## src/rtl/latch_serial_tx_if.sv

```systemverilog
// Handshake and serial-output bundle for latch_serial_tx.
// The producer side uses the master modport; the transmitter uses the slave modport.
interface latch_serial_tx_if #(
  parameter int unsigned WIDTH = 8
);
  logic [WIDTH-1:0] in_data;
  logic             in_valid;
  logic             in_ready;
  logic             out_d;
  logic             out_d_bar;
  logic             out_bit_valid;
  logic             out_busy;
  logic             out_done;

  modport master (
    output in_data, in_valid,
    input  in_ready, out_d, out_d_bar, out_bit_valid, out_busy, out_done
  );

  modport slave (
    input  in_data, in_valid,
    output in_ready, out_d, out_d_bar, out_bit_valid, out_busy, out_done
  );
endinterface

```

## src/rtl/latch_serial_tx.sv

```systemverilog
// MSB-first parallel-to-serial driver with complementary data outputs for latch/FF capture chains.
// Optional even-parity trailer bit is enabled by defining LATCH_SERIAL_TX_PARITY_EN.
module latch_serial_tx #(
  parameter int unsigned WIDTH = 8
) (
  input logic              clk,
  input logic              reset,
  latch_serial_tx_if.slave bus
);
  localparam int unsigned CW = $clog2(WIDTH);

  typedef enum logic [1:0] {
    IDLE   = 2'd0,
    SHIFT  = 2'd1,
`ifdef LATCH_SERIAL_TX_PARITY_EN
    PARITY = 2'd2,
`endif
    DONE   = 2'd3
  } state_t;

  state_t           r_state;
  logic [WIDTH-1:0] r_shift;
  logic [CW-1:0]    r_cnt;
  logic             r_d;
  logic             r_d_bar;
  logic             r_bit_valid;
  logic             r_busy;
  logic             r_done;
`ifdef LATCH_SERIAL_TX_PARITY_EN
  logic             r_par;
`endif

  // r_shift holds the bits still to be sent, left-aligned; the MSB goes out directly on accept
  always_ff @(posedge clk) begin
    if (reset) begin
      r_state     <= IDLE;
      r_shift     <= '0;
      r_cnt       <= '0;
      r_d         <= 1'b0;
      r_d_bar     <= 1'b1;
      r_bit_valid <= 1'b0;
      r_busy      <= 1'b0;
      r_done      <= 1'b0;
`ifdef LATCH_SERIAL_TX_PARITY_EN
      r_par       <= 1'b0;
`endif
    end else begin
      unique case (r_state)
        IDLE: begin
          if (bus.in_valid) begin
            r_state     <= SHIFT;
            r_shift     <= {bus.in_data[WIDTH-2:0], 1'b0};
            r_cnt       <= CW'(WIDTH - 1);
            r_d         <= bus.in_data[WIDTH-1];
            r_d_bar     <= ~bus.in_data[WIDTH-1];
            r_bit_valid <= 1'b1;
            r_busy      <= 1'b1;
`ifdef LATCH_SERIAL_TX_PARITY_EN
            r_par       <= ^bus.in_data;
`endif
          end
        end
        SHIFT: begin
          if (r_cnt == '0) begin
`ifdef LATCH_SERIAL_TX_PARITY_EN
            r_state     <= PARITY;
            r_d         <= r_par;
            r_d_bar     <= ~r_par;
`else
            r_state     <= DONE;
            r_bit_valid <= 1'b0;
            r_busy      <= 1'b0;
            r_done      <= 1'b1;
`endif
          end else begin
            r_d     <= r_shift[WIDTH-1];
            r_d_bar <= ~r_shift[WIDTH-1];
            r_shift <= {r_shift[WIDTH-2:0], 1'b0};
            r_cnt   <= r_cnt - CW'(1);
          end
        end
`ifdef LATCH_SERIAL_TX_PARITY_EN
        PARITY: begin
          r_state     <= DONE;
          r_bit_valid <= 1'b0;
          r_busy      <= 1'b0;
          r_done      <= 1'b1;
        end
`endif
        DONE: begin
          r_state <= IDLE;
          r_done  <= 1'b0;
        end
        default: r_state <= IDLE;
      endcase
    end
  end

  assign bus.in_ready      = (r_state == IDLE);
  assign bus.out_d         = r_d;
  assign bus.out_d_bar     = r_d_bar;
  assign bus.out_bit_valid = r_bit_valid;
  assign bus.out_busy      = r_busy;
  assign bus.out_done      = r_done;
endmodule

```

## src/flat_wrapper.sv

```systemverilog
// flat-port wrapper written by rule: the top's interface ports become plain ports
module latch_serial_tx_flat 
#(
  parameter int unsigned WIDTH = 8
)
  (clk, reset, bus_in_data, bus_in_valid, bus_in_ready, bus_out_d, bus_out_d_bar, bus_out_bit_valid, bus_out_busy, bus_out_done);
  latch_serial_tx_if #(.WIDTH(WIDTH)) bus_i ();
  input logic clk;
  input logic reset;
  input wire logic [$bits(bus_i.in_data)-1:0] bus_in_data;
  input wire logic [$bits(bus_i.in_valid)-1:0] bus_in_valid;
  output wire logic [$bits(bus_i.in_ready)-1:0] bus_in_ready;
  output wire logic [$bits(bus_i.out_d)-1:0] bus_out_d;
  output wire logic [$bits(bus_i.out_d_bar)-1:0] bus_out_d_bar;
  output wire logic [$bits(bus_i.out_bit_valid)-1:0] bus_out_bit_valid;
  output wire logic [$bits(bus_i.out_busy)-1:0] bus_out_busy;
  output wire logic [$bits(bus_i.out_done)-1:0] bus_out_done;
  assign bus_i.in_data = bus_in_data;
  assign bus_i.in_valid = bus_in_valid;
  assign bus_in_ready = bus_i.in_ready;
  assign bus_out_d = bus_i.out_d;
  assign bus_out_d_bar = bus_i.out_d_bar;
  assign bus_out_bit_valid = bus_i.out_bit_valid;
  assign bus_out_busy = bus_i.out_busy;
  assign bus_out_done = bus_i.out_done;
  latch_serial_tx #(.WIDTH(WIDTH)) u_core (.clk(clk), .reset(reset), .bus(bus_i));
endmodule
```

## config.mk

```make
export PLATFORM = asap7
export DESIGN_NAME = latch_serial_tx_flat
export DESIGN_NICKNAME = d
export VERILOG_FILES = /design/src/rtl/latch_serial_tx_if.sv /design/src/rtl/latch_serial_tx.sv /design/src/flat_wrapper.sv
export SDC_FILE = /design/constraint.sdc
export NUM_CORES = 1
export LEC_CHECK = 0
export BUFFER_PORTS_ARGS = -buffer_cell BUFx3_ASAP7_75t_R
export CORE_MARGIN = 1
export CORE_UTILIZATION = 40
export CORNER = TC
export DETAILED_ROUTE_END_ITERATION = 10
export PLACE_DENSITY = 0.69
export SYNTH_ARGS = -nofsm -noshare
export SYNTH_HDL_FRONTEND = slang
export SYNTH_SLANG_ARGS = --single-unit
```

## constraint.sdc

```tcl
# times in ps, capacitances in fF
create_clock -name clk -period 260 [get_ports clk]
set_input_delay 26 -clock clk [delete_from_list [all_inputs] [get_ports clk]]
set_output_delay 26 -clock clk [all_outputs]
set_load 2 [all_outputs]
```

==> results of run 1 <==
## cells by family after synthesis
| group | share of synthesized area, % |
|---|---|
| compound gates | 31.67 |
| buf+inv | 11.92 |
| simple gates | 13.97 |
| flops | 41.03 |
| xor+xnor | 1.410 |
## area by class of cell
cell class | instances | area [um2]
clock buffers | 4 | 0.3353
fillers | 155 | 13.24
repair buffers | 20 | 1.720
flip-flops and latches | 16 | 4.666
inverters | 16 | 0.7290
well taps | 38 | 1.108
multi-input cells | 50 | 5.351
## worst max path at each step
stage                      endpoint         startpoint  cells past startpoint  slack (ps)
2_1_floorplan  u_core.bus.out_d_bar  u_core.r_state[0]                      5          46
5_1_grt           u_core.r_shift[7]  u_core.r_state[0]                      4          21
4_1_cts           u_core.r_shift[5]  u_core.r_state[0]                      4          29
3_5_place_dp      u_core.r_shift[5]  u_core.r_state[0]                      4          26
6_report          u_core.r_shift[5]  u_core.r_state[0]                      4          27
3_3_place_gp      u_core.r_shift[6]  u_core.r_state[0]                      4          32
## synth_stat cells
library cell,number,area share [%]
OA211x2,4,4.1
AND3x1,2,1.5
NAND3x1,1,1.4
AOI21x1,3,3.1
AO32x1,4,4.1
INVx3,1,0.64
OR3x1,5,3.8
DFFHQNx1,16,41
AO21x2,1,0.90
OAI21x1,1,1.0
AND2x2,3,2.3
BUFx12f,1,2.3
AOI221x1,1,1.8
OA21x2,10,9.0
AO21x1,5,3.8
NAND2x1,3,2.3
INVx1,15,5.8
OAI22x1,3,3.8
BUFx2,3,1.9
BUFx6f,1,1.3
NOR2x1,1,0.77
XOR2x2,1,1.4
AND4x1,1,0.90
OR4x1,1,0.90
## sequential cells by signal, summed over array words and instances (netlist names)
signal and cells:
u_core.bus.out_done 1, u_core.r_state 2, u_core.r_cnt 3, u_core.bus.out_d 1, u_core.bus.out_d_bar 1, u_core.bus.out_bit_valid 1, u_core.r_shift 7
## power by group through the flow
stage	registers (W)	clock network [W]	logic, W
6_report	0.0000913	0.0000423	0.0000483
5_1_grt	0.0000917	0.0000454	0.0000508
4_1_cts	0.0000913	0.0000427	0.0000486
3_5_place_dp	0.0000945	0	0.0000480
3_3_place_gp	0.0000944	0	0.0000476
2_1_floorplan	0.0000932	0	0.0000396
## through the flow
stage | hold WS [ps] | cells
6_report | 9.876 | 144
5_1_grt | 8.732 | 144
4_1_cts | 8.914 | 144
3_5_place_dp | 45.27 | 138
3_3_place_gp | 45.31 | 138
2_1_floorplan | 24.11 | 87
## worst register-to-register path, stage by stage (launching register included)
cell and delay [ps]:
DFFHQNx1 79, INVx1 31, AND4x1 46, AO21x1 36, AO32x1 32
## routing by layer
metal | vias up | GRT usage [%] | wire length, um
M4 | 10 | 2.093 | 22
M3 | 47 | 9.492 | 87
M1 | 338 | - | -
M6 | 0 | 0 | 0
M2 | 394 | 9.257 | 67
M7 | - | 0 | 0
M5 | 0 | 1.811 | 5
## cells in the final DEF (no fill, tap or decap), types with 2 or more instances in the layout
master / count
OAI22x1: 3
OA21x2: 10
NAND2x1: 3
OA211x2: 4
AO21x1: 5
OR3x1: 5
BUFx3: 18
INVx1: 15
AND2x2: 3
AND3x1: 2
AO32x1: 4
BUFx2: 5
AOI21x1: 3
DFFHQNx1: 16
## timing repair
| action | 4_1_cts | 5_1_grt |
|---|---|---|
| hold endpoints to repair | 2 | 0 |
| hold buffers | 2 | 0 |
| endpoints found under the setup margin | 0 | 0 |
| resized for setup | 0 | 0 |
==> impl_metrics.ini, run 1 <==
[run_status]
outcome = finished clean

[pwr]
vdd_drop_max_mv = 4.230
pwr-share-clk_pct = 23.2
swShare_pct = 29.11
p_leak_nw = 11.29
switching_power_w = 0.00005295
power.density_nw_per_um2 = 13080
pwr-share-seq_pct = 50.2
total_power_w = 0.0001819
internal_power_w = 0.0001289
combPwrFrac_pct = 26.6

[floorplanning]
core.rowCount = 19
chipHeight_um = 7.332
coreArea_um2 = 27.15
start_util_pct = 41.89
dieArea_um2 = 53.76
num_io_pins = 17
die_w_um = 7.332

[logic_synthesis]
netlist_area_um2 = 11.37
synth-warning-count = 1
synth_cell_types = 24
ys_ff_latch = 16
synth_nets = 98
avgSynthCellArea_um2 = 0.1307
ys_seq_area_share_pct = 41.03
synthCells = 87

[sta]
report.final.slew_viol_count = 0
min_period_ps = 232.6
tns_ps = 0
clock_skew_ps = 3.168
grt_setup_unrepaired = false
hold_viol = 0
max_slew_margin_pct = 79.37
worst_slew_pin_slew_ps = 66.01
setup_viol = 0
max_freq_ghz = 4.299
postLayoutSetupSlackWorst_ps = 27.41
finalCritPeriodShare_pct = 89.46

[clock_tree]
htreeDepth = 1
insertion_delay_ps = 44
clockBufferDepth = 2
cts.sinks = 16
cts_tree = done
cts_setup_buffers = 0
clkTransAtPathRegs_ps = 29
cts_buffers = 3
root_buffer = BUFx2

[placed_design]
gp_congestion = 0.4669
placed_cell_area_um2 = 13.43
dp_hpwl_um = 140.1
pre_cts_ws_ps = 25.83
port_buffers = 16

[critical_path]
start_kind = flip-flop
r2r_setup_slack_ps = 27
worstReg2RegStart = u_core.r_state[0]
critPathCaptureType = flip-flop
critical_path.top_delay_family = flip-flops
worst_r2r_path_depth = 4
worstPathMaxFanout = 8
critPathKind = reg -> reg
cp_slowest_stage_delay_ps = 79
cp.arrival_ps = 267
critPathSlowestCell = DFFHQNx1
r2r-end = u_core.r_shift[5]
crit_chain = INVx1, AND4x1, AO21x1, AO32x1
path_buf_inv = 1
required_ps = 295

[final_layout]
syn_to_final_growth_pct = 22.31
nets = 118
diodes = 0
fin_util_pct = 51.24
final_area_um2 = 13.91
drive_above_1_share_pct = 41.51

[detailed_routing]
dr.pass1.iters = 4
routedWlPerCell_um = 1.278
ant_nets = 0
via_per_inst = 5.479
drc = 0
via_count = 789
drt_wl_total_um = 184
drtIter0Drc = 19

[global_routing]
overflow = 0
grt_max_degree = 11
grt_pass1_vias = 781
grt_first_pass_wirelength_um = 310
grt_use_total_pct = 4.636

[worst_hold_path]
hold_start = reset
hold_depth = 3
hold_end = u_core.r_cnt[1]
hp-class = in -> reg

[run]
drv_cap = 0
No activity file was read; power rests on OpenSTA's default activity.
==> run 2, diff against run 1 <==
--- a/config.mk
+++ b/config.mk
@@ -6,7 +6,7 @@
 export NUM_CORES = 1
 export LEC_CHECK = 0
 export BUFFER_PORTS_ARGS = -buffer_cell BUFx3_ASAP7_75t_R
-export CORE_MARGIN = 1
+export CORE_MARGIN = 2
 export CORE_UTILIZATION = 40
 export CORNER = TC
 export DETAILED_ROUTE_END_ITERATION = 10
==> run 2 against run 1 <==
Sequential share of layout area did not move. Non-clock buffer count is the same. Total power increased by 0.18%. Core utilization grew 0.53 points. Clock power is essentially flat. Register-to-register slack worse by 2 ps. Flip-flop and latch count stayed put. Worst setup slack lost 2.3 ps. Die area is 62% higher. Fmax down 0.97%. First-iteration DRC count is 42% higher. Routed wire length grew 8.7%. Largest cell class unchanged.
==> impl_metrics.ini, run 2 (synthesized netlist as in run 1, its figures left out) <==
[clock_tree]
htreeDepth = 1
cts-resized-gates = 0
cts_buffers = 3
cts_tree = done
insertion_delay_ps = 45
clkTransAtPathRegs_ps = 29
root_buffer = BUFx2
cts.sinks = 16
clockBufferDepth = 2

[detailed_routing]
dr_wl_m3_um = 77
via_count = 786
routedWlPerCell_um = 1.389
dr_wl_m4_um = 23
ant_nets = 0
m2_length_um = 90
drt_wl_total_um = 200
drtIter0Drc = 27
drc = 0
dr.pass1.iters = 4
via_per_inst = 5.458

[sta]
grt_setup_unrepaired = false
holdWs_ps = 7.833
setup_viol = 0
report.final.slew_viol_count = 0
min_period_ps = 234.9
max_slew_margin_pct = 79.18
worst_slew_pin_slew_ps = 66.62
max_freq_ghz = 4.258
clock_skew_ps = 3.566
finalCritPeriodShare_pct = 90.33
hold_viol = 0
tns_ps = 0

[final_layout]
reg.largest.list = u_core.r_shift (7), u_core.r_cnt (3), u_core.r_state (2)
final_area_um2 = 13.91
layout_common_cells = BUFx3, DFFHQNx1, INVx1, OA21x2
diodes = 0
fillers = 151
regMostFlops = u_core.r_shift
final_common_cell = BUFx3
drive_above_1_share_pct = 41.51
nets = 118
largest_reg_flops = 7
syn_to_final_growth_pct = 22.31

[floorplanning]
core.rowCount = 19
die_w_um = 9.332
coreArea_um2 = 26.87
num_io_pins = 17
chipHeight_um = 9.332
start_util_pct = 42.32
dieArea_um2 = 87.09

[pwr]
p_leak_nw = 11.29
vdd_drop_max_mv = 4.499
power.density_nw_per_um2 = 13100

[global_routing]
grt_use_total_pct = 3.001
grt_first_pass_wirelength_um = 339
overflow = 0
grt_max_degree = 11
grt_pass1_vias = 736

[placed_design]
dp_hpwl_um = 158.6
port_buffers = 16
placed_cell_area_um2 = 13.43
gp_congestion = 0.4673

[worst_hold_path]
hp-class = in -> reg

[critical_path]
cp.arrival_ps = 267
critPathKind = reg -> reg
start_kind = flip-flop
critPathCaptureType = flip-flop
required_ps = 293
worstPathMaxFanout = 8

[run]
drv_cap = 0

[run_status]
outcome = finished clean
[run 2: what timing repair did]
item / CTS / global route
setup endpoints to repair: 0 / 0
endpoints found under the hold margin: 2 / 0
hold buffers: 2 / 0
setup buffers: 0 / 0
[run 2: cell type report]
class / count / area [um2] / share of cell area [%]
Multi-Input combinational cell: 50 / 5.351 / 38.47
Sequential cell: 16 / 4.666 / 33.54
Timing Repair Buffer: 20 / 1.720 / 12.37
Tap cell: 38 / 1.108 / 7.966
Inverter: 16 / 0.7290 / 5.241
Clock buffer: 4 / 0.3353 / 2.411
[run 2: path summary, 6_finish.rpt]
kind	start	to	slack, ps	depth (start not counted)
worst max register to register	u_core.r_state[0]	u_core.r_shift[5]	25	4
worst min-delay path	reset	u_core.r_cnt[1]	8	3
worst min register to register	u_core.r_shift[3]	u_core.r_shift[3]	51	1
worst max-delay path	u_core.r_state[0]	u_core.r_shift[5]	25	4
[run 2: routing by layer]
| metal | track usage, % | up-vias | part of all wire (%) |
|---|---|---|---|
| M5 | 1.592 | 0 | 4.0 |
| M3 | 4.620 | 42 | 39 |
| M4 | 1.803 | 12 | 12 |
| M6 | 0 | 0 | 0 |
| M7 | 0 | - | 0 |
| M1 | - | 338 | - |
| M2 | 6.905 | 394 | 45 |
[run 2: where the power goes]
group          total [W]  internal [W]  leakage (nW)  switching, W
logic          0.0000483     0.0000255          7.35     0.0000229
clock network  0.0000426     0.0000189         0.341     0.0000237
registers      0.0000913     0.0000845          3.60    0.00000676
total           0.000182      0.000129          11.3     0.0000533
[run 2: metrics by stage]
stage          power (W)  std cells  setup WS, ps  util (%)
6_report       0.0001822        144         25.14     51.76
3_5_place_dp   0.0001426        138         26.19     49.97
4_1_cts        0.0001837        144         26.46     51.76
5_1_grt        0.0001885        144         17.21     51.76
3_3_place_gp   0.0001422        138         31.84     49.97
2_1_floorplan  0.0001328         87         46.32         -
[run 2: worst max-delay path, stage by stage (launching register included)]
cell	delay, ps
DFFHQNx1	79
INVx1	30
AND4x1	45
AO21x1	36
AO32x1	32
==> run 3, diff against run 2 <==
--- a/config.mk
+++ b/config.mk
@@ -7,10 +7,10 @@
 export LEC_CHECK = 0
 export BUFFER_PORTS_ARGS = -buffer_cell BUFx3_ASAP7_75t_R
 export CORE_MARGIN = 2
-export CORE_UTILIZATION = 40
+export CORE_UTILIZATION = 54
 export CORNER = TC
 export DETAILED_ROUTE_END_ITERATION = 10
-export PLACE_DENSITY = 0.69
+export PLACE_DENSITY = 0.86
 export SYNTH_ARGS = -nofsm -noshare
 export SYNTH_HDL_FRONTEND = slang
 export SYNTH_SLANG_ARGS = --single-unit
==> constraint.sdc (replaced) <==
# times in ps, capacitances in fF
create_clock -name clk -period 220 [get_ports clk]
set_input_delay 22 -clock clk [delete_from_list [all_inputs] [get_ports clk]]
set_output_delay 22 -clock clk [all_outputs]
set_load 2 [all_outputs]
==> run 3 against run 2 <==
Design area is 6.0% higher. Hold slack worse by 2.7 ps. Count of clock-buffer cells in the layout stayed put. Global-route usage is 0.76 points higher. Highest routed layer unchanged.
==> impl_metrics.ini, run 3 (synthesized netlist as in run 1, its figures left out) <==
[global_routing]
grt_pass1_vias = 847
grt_use_m3_pct = 8.049
grt_first_pass_wirelength_um = 360
top_usage_layer = M3
grt_use_total_pct = 3.765
grt_max_degree = 11
overflow = 0
grt_use_m2_pct = 6.384
use_m4_pct = 1.621

[clock_tree]
htreeDepth = 1
cts.sinks = 16
cts_buffers = 3
root_buffer = BUFx2
insertion_delay_ps = 44
clkTransAtPathRegs_ps = 29
clockBufferDepth = 2
cts_tree = done

[sta]
hold_viol = 0
min_period_ps = 213.6
postLayoutSetupSlackWorst_ps = 6.373
worst_slew_pin_slew_ps = 46.91
clock_skew_ps = 3.341
max_slew_margin_pct = 85.34
setup_viol = 0
finalCritPeriodShare_pct = 97.10
max_freq_ghz = 4.681
report.final.slew_viol_count = 0

[detailed_routing]
routedWlPerCell_um = 1.490
via_count = 842
via_per_inst = 5.728
ant_nets = 0
drtIter0Drc = 11
drt_wl_total_um = 219
drc = 0
dr.pass1.iters = 4

[final_layout]
final_area_um2 = 14.74
reg.largest.list = u_core.r_shift (7), u_core.r_cnt (3), u_core.r_state (2)
largest_reg_flops = 7
final_common_cell = BUFx3
diodes = 0
nets = 127
drive_above_1_share_pct = 48.70
layout_common_cells = BUFx3, DFFHQNx1, INVx1, OA21x2
fillers = 106
layoutNonFillerInstCount = 147
syn_to_final_growth_pct = 29.62
regMostFlops = u_core.r_shift

[placed_design]
dp_hpwl_um = 179.7
port_buffers = 16
gp_congestion = 0.4854
pre_cts_ws_ps = -0.8308
placed_cell_area_um2 = 14.07
dp.cells = 140

[critical_path]
critPathSlowestCell = DFFHQNx1
critPathKind = reg -> reg
worstPathMaxFanout = 5
required_ps = 262
cp.arrival_ps = 256
start_kind = flip-flop
crit_chain = BUFx6f, NAND3x1, OA211x2, AO21x2, AO32x1
critical_path.top_delay_family = compound AO/OA/AOI/OAI gates
cp_slowest_stage_delay_ps = 69
critPathCaptureType = flip-flop
path_buf_inv = 1

[run_status]
outcome = finished clean

[pwr]
p_leak_nw = 13.17
power.density_nw_per_um2 = 15230
total_power_w = 0.0002245
vdd_drop_max_mv = 5.069

[floorplanning]
start_util_pct = 58.03
dieArea_um2 = 73.77
chipHeight_um = 8.589
coreArea_um2 = 19.60
die_w_um = 8.589
num_io_pins = 17
core.rowCount = 16

[run]
drv_cap = 0

[worst_hold_path]
hp-class = in -> reg
[run 3: cell count changes in the layout (fill, tap and decap cells not counted)]
cell,previous run,this run
DFFHQNx2,0,1
BUFx3,18,24
AO21x1,5,4
INVx1,15,14
DFFHQNx1,16,15
AO21x2,1,2
BUFx6f,0,3
INVx2,0,1
[run 3: what timing repair did]
| action | in CTS | in global routing |
|---|---|---|
| setup buffers | 1 | 0 |
| resized for setup | 0 | 4 |
| hold buffers | 2 | 0 |
| hold endpoints to repair | 2 | 0 |
| endpoints found under the setup margin | 3 | 11 |
[run 3: power breakdown]
group | internal, W | switching (W) | leakage, nW | total (W)
clock network | 0.0000223 | 0.0000273 | 0.341 | 0.0000497
registers | 0.000100 | 0.00000653 | 3.65 | 0.000107
logic | 0.0000372 | 0.0000310 | 9.18 | 0.0000682
total | 0.000160 | 0.0000649 | 13.2 | 0.000224
[run 3: worst paths after layout]
check / start / end / slack, ps / depth (start not counted)
min reg2reg: u_core.r_shift[3] / u_core.r_shift[3] / 51 / 1
max reg2reg: u_core.r_state[1] / u_core.r_shift[7] / 6 / 5
min: reset / u_core.r_cnt[1] / 5 / 3
max: u_core.r_state[1] / u_core.r_shift[7] / 6 / 5
[run 3: layout make-up]
cell class	instances	area [um2]	area share (%)
multi-input combinational	50	5.365	36.40
sequential	16	4.680	31.75
timing repair buffer	29	2.683	18.20
clock buffer	4	0.3353	2.275
tap	32	0.9331	6.330
inverter	16	0.7436	5.045
[run 3: metal layers]
layer  routed length, um  vias up
M6                     0        0
M7                     0        -
M2                    78      435
M1                     -      356
M5                    13        0
M4                    16       14
M3                   110       37
[run 3: tightest hold or removal path: stages]
cell,delay (ps)
BUFx2,13
BUFx3,18
AOI221x1,12
[run 3: stage by stage]
stage                     hold slack [ps]  setup TNS (ps)  utilization, %
final                               5.117               0           75.22
after global routing                5.438         -0.1447           75.22
after CTS                           3.926               0           74.70
after detailed placement            42.27          -2.107           71.80
after global placement              40.00               0           71.80
after floorplan                     20.11               0               -
